--- src/rtl/mobo_defs.sv ---
// Shared encodings for the motherboard bus bridge: control/status bits, FSM states and
// decode targets.
package mobo_defs;

  localparam int unsigned CTRL_READ_BIT  = 0;
  localparam int unsigned CTRL_WRITE_BIT = 1;
  localparam int unsigned STAT_DONE_BIT  = 1;

  localparam logic [1:0] CTRL_READ  = 2'b01;
  localparam logic [1:0] CTRL_WRITE = 2'b10;

  localparam logic [2:0] STAT_IDLE = 3'b001;
  localparam logic [2:0] STAT_DONE = 3'b010;
  localparam logic [2:0] STAT_ERR  = 3'b100;

  localparam logic [2:0] ST_IDLE        = 3'd0;
  localparam logic [2:0] ST_DEV_REQ     = 3'd1;
  localparam logic [2:0] ST_DEV_RELEASE = 3'd2;
  localparam logic [2:0] ST_ERR_ADDR    = 3'd3;
  localparam logic [2:0] ST_DONE        = 3'd4;

  typedef enum logic [1:0] {
    TGT_RAM,
    TGT_VGA,
    TGT_ERR
  } target_e;

endpackage

--- src/rtl/addr_decode.sv ---
// Combinational address map: picks RAM, VGA or unmapped and rebases the address into
// the hit window.
module addr_decode
  import mobo_defs::*;
#(
  parameter int unsigned           WORD_WIDTH = 32,
  parameter logic [WORD_WIDTH-1:0] RAM_BASE   = 32'h0000_0000,
  parameter logic [WORD_WIDTH-1:0] RAM_SIZE   = 32'h0010_0000,
  parameter logic [WORD_WIDTH-1:0] VGA_BASE   = 32'h0010_0000,
  parameter logic [WORD_WIDTH-1:0] VGA_SIZE   = 32'h0001_0000
) (
  input  logic [WORD_WIDTH-1:0] addr,
  output target_e               target,
  output logic [WORD_WIDTH-1:0] offset
);

  // One extra bit: an address below the base borrows into the MSB, so a single
  // unsigned "offset < size" test covers both window edges.
  logic [WORD_WIDTH:0] ram_off;
  logic [WORD_WIDTH:0] vga_off;
  logic                ram_hit;
  logic                vga_hit;

  always_comb begin
    ram_off = {1'b0, addr} - {1'b0, RAM_BASE};
    vga_off = {1'b0, addr} - {1'b0, VGA_BASE};
    ram_hit = ram_off < {1'b0, RAM_SIZE};
    vga_hit = vga_off < {1'b0, VGA_SIZE};

    target = TGT_ERR;
    offset = '0;
    if (ram_hit) begin
      target = TGT_RAM;
      offset = ram_off[WORD_WIDTH-1:0];
    end else if (vga_hit) begin
      target = TGT_VGA;
      offset = vga_off[WORD_WIDTH-1:0];
    end
  end

endmodule

--- src/rtl/mobo_bus_bridge.sv ---
// CPU-to-device bus bridge: decodes a CPU request, runs the req/done handshake with RAM
// or VGA over the shared bus and reports completion and read data back to the CPU.
module mobo_bus_bridge
  import mobo_defs::*;
#(
  parameter int unsigned           WORD_WIDTH = 32,
  parameter logic [WORD_WIDTH-1:0] RAM_BASE   = 32'h0000_0000,
  parameter logic [WORD_WIDTH-1:0] RAM_SIZE   = 32'h0010_0000,
  parameter logic [WORD_WIDTH-1:0] VGA_BASE   = 32'h0010_0000,
  parameter logic [WORD_WIDTH-1:0] VGA_SIZE   = 32'h0001_0000
) (
  input  logic                  clk,
  input  logic                  rst,
  input  logic [WORD_WIDTH-1:0] cpu_ctrl,
  output logic [WORD_WIDTH-1:0] cpu_stat,
  input  logic [WORD_WIDTH-1:0] cpu_addr,
  input  logic [WORD_WIDTH-1:0] cpu_wdata,
  output logic [WORD_WIDTH-1:0] cpu_rdata,
  output logic [WORD_WIDTH-1:0] ram_ctrl,
  input  logic [WORD_WIDTH-1:0] ram_stat,
  output logic [WORD_WIDTH-1:0] vga_ctrl,
  input  logic [WORD_WIDTH-1:0] vga_stat,
  output logic [WORD_WIDTH-1:0] dev_addr,
  output logic [WORD_WIDTH-1:0] dev_wdata,
  input  logic [WORD_WIDTH-1:0] dev_rdata
);

  target_e               dec_target;
  logic [WORD_WIDTH-1:0] dec_offset;

  addr_decode #(
    .WORD_WIDTH (WORD_WIDTH),
    .RAM_BASE   (RAM_BASE),
    .RAM_SIZE   (RAM_SIZE),
    .VGA_BASE   (VGA_BASE),
    .VGA_SIZE   (VGA_SIZE)
  ) u_addr_decode (
    .addr   (cpu_addr),
    .target (dec_target),
    .offset (dec_offset)
  );

  logic [2:0]            state_q, state_d;
  logic [1:0]            op_q, op_d;
  target_e               target_q, target_d;
  logic [WORD_WIDTH-1:0] addr_q, addr_d;
  logic [WORD_WIDTH-1:0] wdata_q, wdata_d;
  logic [WORD_WIDTH-1:0] stat_q, stat_d;
  logic [WORD_WIDTH-1:0] rdata_q, rdata_d;
  logic [WORD_WIDTH-1:0] ram_ctrl_q, ram_ctrl_d;
  logic [WORD_WIDTH-1:0] vga_ctrl_q, vga_ctrl_d;

  logic cpu_req;
  logic tgt_done;
  logic unused_stat_bits;

  assign cpu_req          = cpu_ctrl[CTRL_READ_BIT] | cpu_ctrl[CTRL_WRITE_BIT];
  assign tgt_done         = (target_q == TGT_VGA) ? vga_stat[STAT_DONE_BIT]
                                                  : ram_stat[STAT_DONE_BIT];
  assign unused_stat_bits = ^{ram_stat, vga_stat};

  always_comb begin
    state_d    = state_q;
    op_d       = op_q;
    target_d   = target_q;
    addr_d     = addr_q;
    wdata_d    = wdata_q;
    stat_d     = stat_q;
    rdata_d    = rdata_q;
    ram_ctrl_d = ram_ctrl_q;
    vga_ctrl_d = vga_ctrl_q;

    case (state_q)
      ST_IDLE: begin
        stat_d = WORD_WIDTH'(STAT_IDLE);
        if (cpu_req) begin
          // Read has priority when both request bits are set.
          op_d     = cpu_ctrl[CTRL_READ_BIT] ? CTRL_READ : CTRL_WRITE;
          target_d = dec_target;
          addr_d   = dec_offset;
          wdata_d  = cpu_wdata;
          stat_d   = '0;
          if (dec_target == TGT_ERR) begin
            state_d = ST_ERR_ADDR;
          end else begin
            state_d = ST_DEV_REQ;
            if (dec_target == TGT_RAM) begin
              ram_ctrl_d = WORD_WIDTH'(op_d);
            end else begin
              vga_ctrl_d = WORD_WIDTH'(op_d);
            end
          end
        end
      end
      ST_DEV_REQ: begin
        if (tgt_done) begin
          if (op_q == CTRL_READ) begin
            rdata_d = dev_rdata;
          end
          ram_ctrl_d = '0;
          vga_ctrl_d = '0;
          state_d    = ST_DEV_RELEASE;
        end
      end
      ST_DEV_RELEASE: begin
        if (!tgt_done) begin
          stat_d  = WORD_WIDTH'(STAT_DONE);
          state_d = ST_DONE;
        end
      end
      ST_ERR_ADDR: begin
        rdata_d = '1;
        stat_d  = WORD_WIDTH'(STAT_DONE | STAT_ERR);
        state_d = ST_DONE;
      end
      ST_DONE: begin
        if (cpu_ctrl == '0) begin
          stat_d  = WORD_WIDTH'(STAT_IDLE);
          state_d = ST_IDLE;
        end
      end
      default: begin
        ram_ctrl_d = '0;
        vga_ctrl_d = '0;
        stat_d     = WORD_WIDTH'(STAT_IDLE);
        state_d    = ST_IDLE;
      end
    endcase
  end

  always_ff @(posedge clk or posedge rst) begin
    if (rst) begin
      state_q    <= ST_IDLE;
      op_q       <= CTRL_READ;
      target_q   <= TGT_ERR;
      addr_q     <= '0;
      wdata_q    <= '0;
      stat_q     <= WORD_WIDTH'(STAT_IDLE);
      rdata_q    <= '0;
      ram_ctrl_q <= '0;
      vga_ctrl_q <= '0;
    end else begin
      state_q    <= state_d;
      op_q       <= op_d;
      target_q   <= target_d;
      addr_q     <= addr_d;
      wdata_q    <= wdata_d;
      stat_q     <= stat_d;
      rdata_q    <= rdata_d;
      ram_ctrl_q <= ram_ctrl_d;
      vga_ctrl_q <= vga_ctrl_d;
    end
  end

  assign cpu_stat  = stat_q;
  assign cpu_rdata = rdata_q;
  assign ram_ctrl  = ram_ctrl_q;
  assign vga_ctrl  = vga_ctrl_q;
  assign dev_addr  = addr_q;
  assign dev_wdata = wdata_q;

endmodule

--- config.mk ---
export PLATFORM = ihp-sg13g2
export DESIGN_NAME = mobo_bus_bridge
export DESIGN_NICKNAME = d
export VERILOG_FILES = /design/src/rtl/mobo_defs.sv /design/src/rtl/addr_decode.sv /design/src/rtl/mobo_bus_bridge.sv
export SDC_FILE = /design/constraint.sdc
export NUM_CORES = 1
export LEC_CHECK = 0
export ABC_AREA = 0
export BUFFER_PORTS_ARGS = -buffer_cell sg13g2_buf_2
export CORE_MARGIN = 20
export CORE_UTILIZATION = 35
export CTS_BUF_LIST = sg13g2_buf_8
export CTS_CLUSTER_DIAMETER = 200
export CTS_CLUSTER_SIZE = 8
export DETAILED_ROUTE_END_ITERATION = 10
export PLACE_DENSITY_LB_ADDON = 0.15
export SYNTH_ARGS = -nofsm -noshare
export SYNTH_HDL_FRONTEND = slang
export SYNTH_SLANG_ARGS = --single-unit
--- constraint.sdc ---
create_clock -name clk -period 3.5 [get_ports clk]
set_input_delay 0.875 -clock clk [delete_from_list [all_inputs] [get_ports clk]]
set_output_delay 0.875 -clock clk [all_outputs]
set_load 0.1 [all_outputs]
# Word level (Yosys, flattened, before mapping)
# Cells that the tools add are included.
[totals]
register_bits = 199
out_inout_bits = 192
[op_classes]
add_sub_neg = 1
n_lt_le_gt_ge = 2
eq_ne = 15
n_bitwise = 3
reduce_logical = 11
mux = 28
[op_table]
columns = ["cell", "count"]
rows = [
  ["2-to-1 mux 32 bit", 13],
  ["case mux 32 bit (3 select lines)", 2],
  ["case mux 32 bit (5 select lines)", 1],
  ["case mux 32 bit (2 select lines)", 1],
  ["less-than comparator 33 x 17 -> 1 bit, second input constant", 1],
  ["subtractor 32 x 21 -> 33 bit, second input constant", 1],
  ["logical NOT 32 bit", 1],
  ["less-than comparator 32 x 21 -> 1 bit, second input constant", 1],
  ["inequality test 2 bit, second input constant", 8],
  ["case mux 3 bit (5 select lines)", 1],
  ["2-to-1 mux 3 bit", 4],
  ["AND reduction 5 bit", 2],
  ["2-to-1 mux 2 bit", 4],
  ["equality test 3 x 2 -> 1 bit, second input constant", 2],
  ["AND reduction 3 bit", 2],
  ["equality test 2 x 1 -> 1 bit, second input constant", 2],
  ["AND reduction 4 bit", 1],
  ["equality test 3 x 1 -> 1 bit, second input constant", 1],
  ["equality test 3 bit, second input constant", 1],
  ["logical NOT 3 bit", 1],
  ["OR reduction 3 bit", 1],
  ["equality test 2 bit, second input constant", 1],
  ["logical NOT 2 bit", 1],
  ["2-to-1 mux 1 bit", 2],
  ["4 further kinds", 5],
]

# Logic depth before layout (Yosys ltp)
# Gate-level depths: netlist of run 1.
[logic_depth]
ltp_word = 9
ltp_mapped = 9

# Modules after synthesis
# A second synthesis of run 1 with hierarchy kept.
[hier_totals]
cells_unflattened = 511
area_unflattened_um2 = 9580.0
[modules_own_cells]
columns = ["mod", "area_per_inst_um2", "n_inst", "cells_each"]
rows = [
  ["mobo_bus_bridge", 9017.5, 1, 463],
  ["addr_decode", 562.5, 1, 48],
]

# Worst setup path before layout of run 1
# No wires, ideal clock.
[synth_timing]
kind = "input port to flip-flop"
startpoint = "input cpu_addr[22]"
endpoint = "register addr_q[0] (netlist: dev_addr[0])"
cell_stages = 7
slack_ns = 1.695
t_arrival_ns = 1.685
t_required_ns = 3.380
path_cell_list = "nor4_1 nand3_1 buf_1 nor3_2 buf_8 a22oi_1 inv_1"
[synth_between]
elab_chain_len = 4
elab_cells_between_ends = 5
cone_classes = "1 x add/sub; 2 x order compare; 2 x mux"
[synth_lines]
columns = ["item", "line_no", "text"]
rows = [
  ["from (decl)", "mobo_bus_bridge.sv:16", "input logic [WORD_WIDTH-1:0] cpu_addr,"],
  ["subtractor 32 x 21 -> 33 bit", "addr_decode.sv:26", "vga_off = {1'b0, addr} - {1'b0, VGA_BASE};"],
  ["less-than comparator 33 x 17 -> 1 bit", "addr_decode.sv:28", "vga_hit = vga_off < {1'b0, VGA_SIZE};"],
  ["2-to-1 mux 32 bit", "addr_decode.sv:35", "end else if (vga_hit) begin"],
  ["2-to-1 mux 32 bit *", "addr_decode.sv:32", "if (ram_hit) begin"],
  ["to (signal assigned)", "mobo_bus_bridge.sv:146", "addr_q <= addr_d;"],
  ["to (decl)", "mobo_bus_bridge.sv:46", "logic [WORD_WIDTH-1:0] addr_q, addr_d;"],
]
# Mark *: on every way between the ends. The rest lies on a longest branch, timed or not.
# A chain may end at the register's enable or synchronous reset.

# Worst setup path in the final report of run 1
[layout_timing]
startpoint = "input cpu_ctrl[0]"
endpoint = "register wdata_q[24] (netlist: dev_wdata[24])"
[layout_between]
elab_chain_len = 2
[layout_lines]
columns = ["item", "line_no", "text"]
rows = [
  ["from (decl)", "mobo_bus_bridge.sv:14", "input logic [WORD_WIDTH-1:0] cpu_ctrl,"],
  ["bitwise OR 1 bit", "mobo_bus_bridge.sv:57", "assign cpu_req = cpu_ctrl[CTRL_READ_BIT] | cpu_ctrl[CTRL_WRITE_BIT];"],
  ["AND reduction 2 bit (no source line)", "-", ""],
  ["to (signal assigned)", "mobo_bus_bridge.sv:147", "wdata_q <= wdata_d;"],
  ["to (decl)", "mobo_bus_bridge.sv:47", "logic [WORD_WIDTH-1:0] wdata_q, wdata_d;"],
]
# Every way passes these cells.

==> insert_results.sql, run 1 <==
INSERT INTO impl_metrics (metric_group, metric, value, unit) VALUES
('detailed_routing', 'wire_length_on_metal3', '11580', 'um'),
('critical_path', 'cp.required', '3610', 'ps'),
('pwr', 'power_report.internal_total', '2915', 'uW'),
('floorplan', 'total_die_area', '37710', 'um2'),
('critical_path', 'worst_path_largest_cell_delay', '260', 'ps'),
('placed_design', 'place_ws', '1206', 'ps'),
('placed_design', 'dp.final_hpwl', '18940', 'um'),
('grt', 'grt_use_total', '7.617', '%'),
('floorplan', 'core.rowCount', '40', ''),
('detailed_routing', 'top_layer_reached_by_signal_wires', 'Metal4', ''),
('timing', 'period_share', '57.72', '%'),
('critical_path', 'crit_path_frequent_cell', 'sg13g2_buf_1', ''),
('cts', 'hold_buffers', '0', ''),
('detailed_routing', 'first_iteration_detailed_routing_drc_count', '114', ''),
('yosys', 'syn-cell-area', '8321', 'um2'),
('yosys', 'synth_seq_area_share', '57.71', '%'),
('floorplan', 'number_of_top_level_pins', '386', ''),
('detailed_routing', 'routed_wire_length_per_instance', '29.50', 'um'),
('grt', 'antenna_violations_before_repair', '0', ''),
('cts', 'cts_tree', 'built', ''),
('placed_design', 'place_inst', '722', ''),
('timing', 'setup_tns', '0', 'ps'),
('floorplan', 'number_of_well_tap_cells_placed', '0', ''),
('pwr', 'clock_power_share', '12.6', '%'),
('detailed_routing', 'remaining_design_rule_violation_count', '0', ''),
('placed_design', 'placement.io_buffers', '222', ''),
('detailed_routing', 'metal4WireLength', '84', 'um'),
('cts', 'clock_latency', '230', 'ps'),
('pwr', 'switching_power', '2319', 'uW'),
('critical_path', 'largest_driver_fanout_on_the_critical_path', '8', ''),
('cts', 'post_cts_setup_buffer_count', '0', ''),
('grt', 'grt_pass1_wl', '31050', 'um'),
('timing', 'period_minus_slack', '2020', 'ps'),
('critical_path', 'crit_path_top_delay_cell', 'sg13g2_buf_1', ''),
('cts', 'cts_htree_levels', '4', ''),
('pwr', 'peakVddDrop', '0.008088', 'V'),
('final_layout', 'nFillCells', '1421', ''),
('outcome', 'failed_checks', 'max-fanout violations', ''),
('yosys', 'synth.lib_cells_used.distinct', '26', ''),
('detailed_routing', 'drt_pass1_iterations', '4', ''),
('run', 'cap_viol_max_count', '0', ''),
('outcome', 'outcome', 'finished with violations', ''),
('critical_path', 'worst-setup-path-type', 'in -> reg', ''),
('timing', 'fin_hold_ws', '282.6', 'ps'),
('timing', 'unrepaired_setup_endpoints_after_global_routing', 'false', ''),
('timing', 'drv_fanout', '1', ''),
('cts', 'root_buffer', 'sg13g2_buf_8', ''),
('detailed_routing', 'route.detailed.vias_per_inst', '4.919', ''),
('min_path', 'whs_path_depth', '2', ''),
('final_layout', 'antenna_cells', '0', ''),
('floorplan', 'core_area', '23220', 'um2'),
('timing', 'final_hold_viol_count', '0', ''),
('detailed_routing', 'antenna_left', '0', ''),
('grt', 'first_global_vias', '4218', ''),
('placed_design', 'postPlaceCellArea', '10390', 'um2'),
('timing', 'fin_skew', '3.100', 'ps'),
('timing', 'tightest_slew', '353.1', 'ps'),
('placed_design', 'gp_congestion', '0.6519', ''),
('yosys', 'ys_ff_latch', '98', ''),
('final_layout', 'register_area', '4801', 'um2'),
('pwr', 'cell_leakage_power', '0.8251', 'uW'),
('cts', 'cts_buffers', '17', ''),
('pwr', 'p_seq_share', '41.5', '%'),
('cts', 'path_clk_slew', '30', 'ps'),
('final_layout', 'final-instance-count-excl-fill', '753', ''),
('cts', 'cts_repair_resize_count', '0', ''),
('grt', 'gr-total-overflow', '0', ''),
('final_layout', 'area_used_by_multi_input_combinational_logic', '2253', 'um2'),
('critical_path', 'start_kind', 'input pin', ''),
('yosys', 'syn-instance-count', '482', ''),
('timing', 'setup_viol', '0', '');
cell type report:
cell class              count  area share, %
multi-input cells         206          20.74
flip-flops and latches     98          44.18
tie cells                 101          6.746
clock buffers              17          3.690
repair buffers            261          21.14
inverters                  56          2.805
clock inverters            14         0.7013
routing by layer:
metal | track usage [%] | up-vias
Metal1 | - | 2009
Metal2 | 16.21 | 1666
Metal3 | 14.37 | 29
Metal4 | 0 | 0
Metal5 | 0 | -
layout by cell type (no fill, tap or decap), drive strengths merged, types with 5 or more instances in the layout:
cell type	instances
dfrbpq	98
nor3	5
buf	278
nand2	50
tielo	101
a22oi	36
nor2	7
o21ai	13
nand3	18
mux2	34
inv	70
a21o	7
or2	7
nor4	15
critical path: cells and delay by family:
kind	cells	cell delay (ps)
multiplexers	1	210
buffers and inverters	4	770
AND/OR/NAND/NOR	2	280
per-stage QoR:
stage | power (uW) | util, %
6_report | 5235 | 46.79
5_1_grt | 5432 | 46.79
4_1_cts | 5269 | 46.79
3_5_place_dp | 4602 | 44.73
3_3_place_gp | 4586 | 44.73
2_1_floorplan | 4155 | -
flip-flops by register name (all words and copies together) (netlist names):
name,cells
vga_ctrl,2
dev_addr,20
op_q,2
ram_ctrl,2
cpu_stat,3
target_q,2
dev_wdata,32
state_q,3
cpu_rdata,32
path summary, 6_finish.rpt:
path                                  start             to  slack, ps
max in group asynchronous               rst   dev_addr[14]       1900
worst max register to register   state_q[1]  dev_wdata[24]       1870
worst min register to register  target_q[0]    target_q[0]        280
worst max-delay path            cpu_ctrl[0]  dev_wdata[24]       1480
worst min-delay path            target_q[0]    target_q[0]        280
min in group asynchronous               rst  dev_wdata[28]       1080
power groups by stage:
stage,clock (uW),sequential (uW),combinational [uW]
after floorplan,0,3410,745
after global placement,0,2180,2400
after detailed placement,0,2190,2410
after CTS,675,2180,2420
after global routing,715,2210,2510
final,657,2170,2410
logic make-up (layout without fill, tap and decap cells):
family	Yosys count	count (layout)	synth area share [%]
buffers and inverters	177	348	15.14
and+or+nand+nor	111	111	11.73
DFF	98	98	57.71
AOI/OAI and AO/OA	61	61	7.922
muxes	34	34	7.415
other	1	101	0.08724
synthesized netlist by cell type (all sizes together):
master / n / area share (%)
nor3: 5 / 0.72
nand3: 18 / 2.0
a221oi: 3 / 0.52
o21ai: 13 / 1.4
inv: 56 / 3.7
or2: 7 / 0.76
buf: 121 / 11
nor2b: 1 / 0.11
a21oi: 2 / 0.22
a22oi: 36 / 4.7
nand2b: 3 / 0.33
nor2: 7 / 0.61
mux2: 34 / 7.4
or4: 1 / 0.17
tielo: 1 / 0.087
nor4: 15 / 2.2
nand4: 2 / 0.26
and2: 2 / 0.22
dfrbpq: 98 / 58
a21o: 7 / 1.1
nand2: 50 / 4.4
(Power assumes the default switching activity.)
==> run 2: changes to the inputs <==
Settings changed: ABC_AREA 0 to 1.
Clock period 3.5 ns to 1.7 ns, I/O delays scaled along.
==> run 2 against run 1 <==
- the run still ends with max-fanout violations unresolved
- setup slack got worse by 1200 ps
- wire length about the same
- highest routed layer is now Metal5
- core utilization increased by 0.93 points
- clock skew increased by 6.5 ps
- worst hold slack improved by 1.8 ps
- largest cell class unchanged
- critical path depth increased by 3
- flip-flop and latch count unchanged
- critical path type is now reg -> reg
==> insert_results.sql, run 2 <==
INSERT INTO impl_metrics (metric_group, metric, value, unit) VALUES
('placed_design', 'postPlaceCellArea', '10710', 'um2'),
('critical_path', 'critical_path_arrival', '1500', 'ps'),
('yosys', 'yosys.area.top_type_share', '56.61', '%'),
('final_layout', 'area_delta_synth_final', '31.90', '%'),
('yosys', 'post_synth.cell_area_avg', '15.62', 'um2'),
('floorplan', 'y_dimension_of_the_die', '195.7', 'um'),
('yosys', 'syn-instance-count', '543', ''),
('critical_path', 'critical_path.cell_chain', 'inv_1 > nor2_1 > inv_1 > nor2_2 > inv_1 > o21ai_1 > buf_8 > buf_1 > buf_1 > o21ai_1', ''),
('timing', 'final_hold_viol_count', '0', ''),
('yosys', 'dominantRegCellSynth', 'sg13g2_dfrbpq_1', ''),
('final_layout', 'drive_gt1_share', '30.70', '%'),
('floorplan', 'dieWidth', '195.7', 'um'),
('floorplan', 'total_die_area', '38280', 'um2'),
('cts', 'root_buffer', 'sg13g2_buf_8', ''),
('detailed_routing', 'first_iteration_detailed_routing_drc_count', '163', ''),
('grt', 'antenna_violations_before_repair', '0', ''),
('outcome', 'outcome', 'finished with violations', ''),
('detailed_routing', 'finalWirelength', '22230', 'um'),
('critical_path', 'worst_path_largest_cell_delay', '200', 'ps'),
('pwr', 'peakVddDrop', '0.01366', 'V'),
('final_layout', 'final_nets', '1006', ''),
('cts', 'path_clk_slew', '30', 'ps'),
('final_layout', 'commonest_cells_after_routing_fill_and_taps_aside', '230 x sg13g2_buf_2, 101 x sg13g2_tielo, 98 x sg13g2_dfrbpq_1', ''),
('grt', 'grt_use_total', '7.663', '%'),
('detailed_routing', 'routed_wire_length_per_instance', '26.97', 'um'),
('detailed_routing', 'antenna_left', '0', ''),
('final_layout', 'layout_commonest_cell', 'sg13g2_buf_2', ''),
('grt', 'largest_net_degree_at_the_start_of_global_routing', '17', ''),
('pwr', 'cell_leakage_power', '0.8206', 'uW'),
('cts', 'cts_num_sinks', '98', ''),
('timing', 'drv_fanout', '1', ''),
('detailed_routing', 'route.detailed.vias_per_inst', '4.687', ''),
('critical_path', 'cp-end-kind', 'flop', ''),
('critical_path', 'crit_path_frequent_cell', 'sg13g2_inv_1', ''),
('placed_design', 'gp_congestion', '0.6602', ''),
('timing', 'tightest_slew', '241.0', 'ps'),
('yosys', 'area_contributors_post_synth', 'sg13g2_dfrbpq_1 57%, sg13g2_o21ai_1 10%, sg13g2_buf_1 9.4%, sg13g2_mux2_1 6.8%, sg13g2_nand2_1 5.8%', ''),
('floorplan', 'number_of_well_tap_cells_placed', '0', ''),
('timing', 'slew-limit-headroom', '90.39', '%'),
('yosys', 'post_synth_most_frequent_cells', '110 x sg13g2_buf_1, 98 x sg13g2_dfrbpq_1, 95 x sg13g2_o21ai_1, 74 x sg13g2_inv_1, 68 x sg13g2_nand2_1', ''),
('detailed_routing', 'remaining_design_rule_violation_count', '0', ''),
('detailed_routing', 'drt_pass1_iterations', '4', ''),
('yosys', 'syn-cell-area', '8481', 'um2'),
('placed_design', 'dp.final_hpwl', '18780', 'um'),
('run', 'cap_viol_max_count', '0', ''),
('cts', 'hold_buffers', '0', ''),
('grt', 'gr-total-overflow', '0', ''),
('pwr', 'p_total', '11320', 'uW'),
('yosys', 'synth_seq_area_share', '56.61', '%'),
('cts', 'clock_latency', '230', 'ps'),
('timing', 'setup_tns', '0', 'ps'),
('cts', 'cts_buffers', '17', ''),
('placed_design', 'placement.io_buffers', '222', ''),
('timing', 'unrepaired_setup_endpoints_after_global_routing', 'false', ''),
('yosys', 'synth_top_area_cell', 'sg13g2_dfrbpq_1', ''),
('cts', 'cts_tree', 'built', ''),
('grt', 'first_global_vias', '4373', ''),
('cts', 'number_of_buffers_on_the_longest_clock_path', '2', ''),
('critical_path', 'cp.required', '1800', 'ps'),
('cts', 'post_cts_setup_buffer_count', '0', ''),
('timing', 'setup_viol', '0', ''),
('floorplan', 'initial_core_util', '36.18', '%'),
('final_layout', 'antenna_cells', '0', ''),
('yosys', 'ys_ff_latch', '98', ''),
('floorplan', 'core.rowCount', '40', ''),
('final_layout', 'stdcell_area', '11190', 'um2'),
('floorplan', 'number_of_top_level_pins', '386', ''),
('timing', 'fin_hold_ws', '284.4', 'ps'),
('critical_path', 'largest_driver_fanout_on_the_critical_path', '8', ''),
('timing', 'period_minus_slack', '1398', 'ps'),
('critical_path', 'start_kind', 'flop', ''),
('min_path', 'worst_hold_path_type', 'reg -> reg', ''),
('timing', 'maxClockFrequency', '715.5', 'MHz'),
('critical_path', 'worst-setup-path-type', 'reg -> reg', ''),
('cts', 'cts_htree_levels', '4', ''),
('yosys', 'synth_warnings', '1', ''),
('cts', 'cts_repair_resize_count', '0', ''),
('detailed_routing', 'vias', '3862', ''),
('yosys', 'yosys.cell_count.top_type', 'sg13g2_buf_1', ''),
('critical_path', 'crit_path_top_delay_cell', 'sg13g2_dfrbpq_1', ''),
('yosys', 'synth.lib_cells_used.distinct', '18', ''),
('timing', 'fin_skew', '9.599', 'ps'),
('outcome', 'failed_checks', 'max-fanout violations', ''),
('floorplan', 'core_area', '23440', 'um2'),
('timing', 'period_share', '82.22', '%'),
('final_layout', 'nFillCells', '1430', ''),
('pwr', 'power_per_cell_area', '1012', 'nW/um2'),
('grt', 'grt_pass1_wl', '32320', 'um'),
('timing', 'drv_slew', '0', '');
## run 2: changes by cell type after synthesis, moves of 13 or more
cell            change
sg13g2_inv_1       +18
sg13g2_a22oi_1     -36
sg13g2_nand2_1     +18
sg13g2_o21ai_1     +82
sg13g2_nor4_1      -13
sg13g2_nor2_1      +29
## run 2: cells by family (layout without fill, tap and decap cells)
| family | count (synthesis) | after routing | share of synthesized area, % |
|---|---|---|---|
| buf+inv | 195 | 376 | 15.36 |
| simple gates | 121 | 121 | 10.78 |
| flops | 98 | 98 | 56.61 |
| compound gates | 96 | 96 | 10.31 |
| mux | 32 | 32 | 6.846 |
| other cells | 1 | 101 | 0.08558 |
## run 2: per-layer routing
layer	vias up	global-route usage, %	routed length [um]
Metal1	2130	-	-
Metal4	2	0	204
Metal2	1700	17.13	10820
Metal3	30	13.81	11200
Metal5	-	0	5
## run 2: report_power, final
group	internal, uW	switching, uW	total (uW)
clock network	754	585	1340
registers	4340	255	4590
logic	1170	4220	5380
## run 2: through the flow
step	worst slack [ps]	util, %	cells
after floorplan	210.6	-	643
after global placement	218.9	45.68	793
after detailed placement	156.2	45.68	793
after CTS	281.6	47.72	824
after global routing	150.0	47.72	824
final	302.3	47.72	824
## run 2: final cells by class
cell class	count	area, um2	share of cell area (%)
clock inverter	14	76.20	0.6813
inverter	76	419.1	3.747
tie	101	733.0	6.553
multi-input combinational	249	2370	21.18
clock buffer	17	401.0	3.585
sequential	98	4801	42.92
timing repair buffer	269	2386	21.33
## run 2: worst max-delay path, delay by kind of cell (launching register included)
family          cells  cell delay, ps
simple gates        2             310
compound gates      2             150
buf+inv             6             620
flops               1             200
## run 2: final timing paths
path                             start           end  slack, ps  cells after the start
max in group asynchronous          rst  cpu_rdata[4]        840                      4
min in group asynchronous          rst   vga_ctrl[1]        540                      3
setup / recovery            state_q[1]  cpu_rdata[4]        300                     10
hold reg to reg            cpu_stat[1]   cpu_stat[1]        280                      2
hold / removal             cpu_stat[1]   cpu_stat[1]        280                      2
setup reg to reg            state_q[1]  cpu_rdata[4]        300                     10
==> run 3: changes to the inputs <==
Clock period 1.7 ns to 1.34 ns, I/O delays scaled along.
==> run 3 against run 2 <==
- the flow still finishes with violations (max-fanout violations)
- non-clock buffer count rose by 7
- fmax rose by 16%
- worst hold slack got worse by 11 ps
- final area rose by 1.6%
- wire length fell by 1.4%
- cell count rose by 0.85%
- clock skew fell by 3.5 ps
- flip-flop and latch count did not move
- clock power rose by 27%
- clock-buffer cell count did not move
- sequential power rose by 27%
- largest cell class unchanged
- power rose by 28%
==> insert_results.sql, run 3 (synthesis results as in run 2) <==
INSERT INTO impl_metrics (metric_group, metric, value, unit) VALUES
('outcome', 'outcome', 'finished with violations', ''),
('outcome', 'failed_checks', 'max-fanout violations', ''),
('floorplan', 'number_of_well_tap_cells_placed', '0', ''),
('timing', 'tightest_slew', '234.8', 'ps'),
('detailed_routing', 'remaining_design_rule_violation_count', '0', ''),
('critical_path', 'largest_driver_fanout_on_the_critical_path', '8', ''),
('grt', 'gr-total-overflow', '0', ''),
('cts', 'cts_htree_levels', '4', ''),
('cts', 'root_buffer', 'sg13g2_buf_8', ''),
('timing', 'drv_slew', '0', ''),
('placed_design', 'gp_congestion', '0.6431', ''),
('final_layout', 'antenna_cells', '0', ''),
('detailed_routing', 'vias', '3852', ''),
('timing', 'maxClockFrequency', '827.7', 'MHz'),
('timing', 'unrepaired_setup_endpoints_after_global_routing', 'false', ''),
('placed_design', 'dp.final_hpwl', '18610', 'um'),
('floorplan', 'dieWidth', '195.7', 'um'),
('placed_design', 'placement.io_buffers', '222', ''),
('critical_path', 'critical_path.reg2reg.startpoint', 'state_q[1]', ''),
('grt', 'antenna_violations_before_repair', '0', ''),
('grt', 'grt_use_total', '7.512', '%'),
('critical_path', 'critical_path.cell_chain', 'inv_1 > nor2_1 > inv_1 > nor2_2 > buf_1 > buf_1 > o21ai_1 > o21ai_1', ''),
('critical_path', 'reg2reg_setup_slack', '130', 'ps'),
('cts', 'cts_tree', 'built', ''),
('critical_path', 'critPathTopFamily', 'buffers and inverters', ''),
('cts', 'clock_latency', '230', 'ps'),
('critical_path', 'critical_path_arrival', '1300', 'ps'),
('timing', 'drv_fanout', '1', ''),
('detailed_routing', 'antenna_left', '0', ''),
('min_path', 'whs_path_depth', '3', ''),
('min_path', 'hold_path_startpoint', 'cpu_addr[13]', ''),
('timing', 'setup_viol', '0', ''),
('pwr', 'power_per_cell_area', '1277', 'nW/um2'),
('min_path', 'worst_hold_path_type', 'in -> reg', ''),
('grt', 'largest_net_degree_at_the_start_of_global_routing', '17', ''),
('min_path', 'whs_endpoint', 'dev_addr[13]', ''),
('final_layout', 'drive_gt1_share', '31.89', '%'),
('critical_path', 'reg2reg_depth', '8', ''),
('timing', 'timing.final.ws_setup', '131.9', 'ps'),
('final_layout', 'layout_commonest_cell', 'sg13g2_buf_2', ''),
('critical_path', 'crit_path_top_delay_cell', 'sg13g2_buf_1', ''),
('timing', 'period_share', '90.16', '%'),
('cts', 'number_of_buffers_on_the_longest_clock_path', '2', ''),
('timing', 'final_hold_viol_count', '0', ''),
('cts', 'path_clk_slew', '30', 'ps'),
('placed_design', 'place_ws', '-16.26', 'ps'),
('critical_path', 'r2r-end', 'cpu_rdata[7]', ''),
('final_layout', 'area_delta_synth_final', '33.95', '%'),
('timing', 'fin_skew', '6.120', 'ps'),
('timing', 'period_minus_slack', '1208', 'ps'),
('final_layout', 'final_nets', '1013', ''),
('floorplan', 'number_of_top_level_pins', '386', ''),
('critical_path', 'worst-setup-path-type', 'reg -> reg', ''),
('critical_path', 'start_kind', 'flop', ''),
('pwr', 'peakVddDrop', '0.01091', 'V'),
('floorplan', 'core_area', '23440', 'um2'),
('cts', 'cts_num_sinks', '98', ''),
('grt', 'grt_pass1_wl', '31790', 'um'),
('critical_path', 'cp.required', '1440', 'ps'),
('timing', 'slew-limit-headroom', '90.64', '%'),
('placed_design', 'place_inst', '799', ''),
('detailed_routing', 'finalWirelength', '21920', 'um'),
('run', 'cap_viol_max_count', '0', ''),
('detailed_routing', 'routed_wire_length_per_instance', '26.37', 'um'),
('final_layout', 'final-instance-count-excl-fill', '831', ''),
('floorplan', 'total_die_area', '38280', 'um2'),
('cts', 'hold_buffers', '0', ''),
('critical_path', 'worst_path_largest_cell_delay', '230', 'ps'),
('final_layout', 'commonest_cells_after_routing_fill_and_taps_aside', '234 x sg13g2_buf_2, 101 x sg13g2_tielo, 98 x sg13g2_dfrbpq_1', ''),
('detailed_routing', 'route.detailed.vias_per_inst', '4.635', ''),
('detailed_routing', 'drt_pass1_iterations', '4', ''),
('critical_path', 'worstPathBufferInverterCount', '4', ''),
('pwr', 'cell_leakage_power', '0.8095', 'uW'),
('floorplan', 'y_dimension_of_the_die', '195.7', 'um'),
('cts', 'cts_buffers', '17', ''),
('floorplan', 'core.rowCount', '40', ''),
('detailed_routing', 'first_iteration_detailed_routing_drc_count', '143', ''),
('grt', 'first_global_vias', '4352', ''),
('critical_path', 'cp-end-kind', 'flop', ''),
('floorplan', 'initial_core_util', '36.18', '%');
[run 3: routing by layer]
metal | up-vias | wire length [um] | track usage, %
Metal5 | - | 0 | 0
Metal4 | 0 | 117 | 0
Metal2 | 1684 | 10770 | 16.89
Metal1 | 2145 | - | -
Metal3 | 23 | 11030 | 13.46
[run 3: how the worst max path moves through the flow]
stage,endpoint,from,slack (ps),cells after the start
CTS,dev_wdata[10],state_q[0],90,6
detailed placement,dev_wdata[5],cpu_ctrl[0],-20,8
floorplan,dev_addr[0],cpu_addr[28],150,8
global placement,dev_wdata[7],cpu_ctrl[0],-10,8
finish,cpu_rdata[7],state_q[1],130,8
global route,cpu_rdata[4],state_q[1],1,8
[run 3: metrics by stage]
step / hold WS, ps / TNS (ps) / utilization (%) / total power (uW) / area [um2]
global placement: 278.9 / -62.81 / 46.38 / 12800 / 10870
finish: 273.2 / 0 / 48.46 / 14500 / 11360
floorplan: 265.7 / 0 / - / 11310 / 9212
CTS: 257.3 / 0 / 48.41 / 14610 / 11350
detailed placement: 282.4 / -106.9 / 46.38 / 12860 / 10870
global route: 259.6 / 0 / 48.46 / 15090 / 11360
[run 3: what timing repair did]
action,in CTS,in global routing
gates resized for setup,0,2
setup endpoints to repair,0,22
setup buffers,0,1
endpoints found under the hold margin,0,0
[run 3: area by class of cell]
class | instances | area, um2
fillers | 1437 | 12080
flip-flops and latches | 98 | 4801
repair buffers | 276 | 2556
multi-input cells | 249 | 2370
tie cells | 101 | 733.0
inverters | 76 | 422.8
clock buffers | 17 | 401.0
clock inverters | 14 | 76.20
[run 3: tightest hold or removal path, stage by stage]
cell and delay (ps):
sg13g2_buf_2 60, sg13g2_inv_1 30, sg13g2_o21ai_1 50
[run 3: where the power goes]
| group | total, uW | internal, uW | switching, uW |
|---|---|---|---|
| Combinational | 6960 | 1620 | 5340 |
| Sequential | 5840 | 5510 | 333 |
| Clock | 1700 | 956 | 745 |
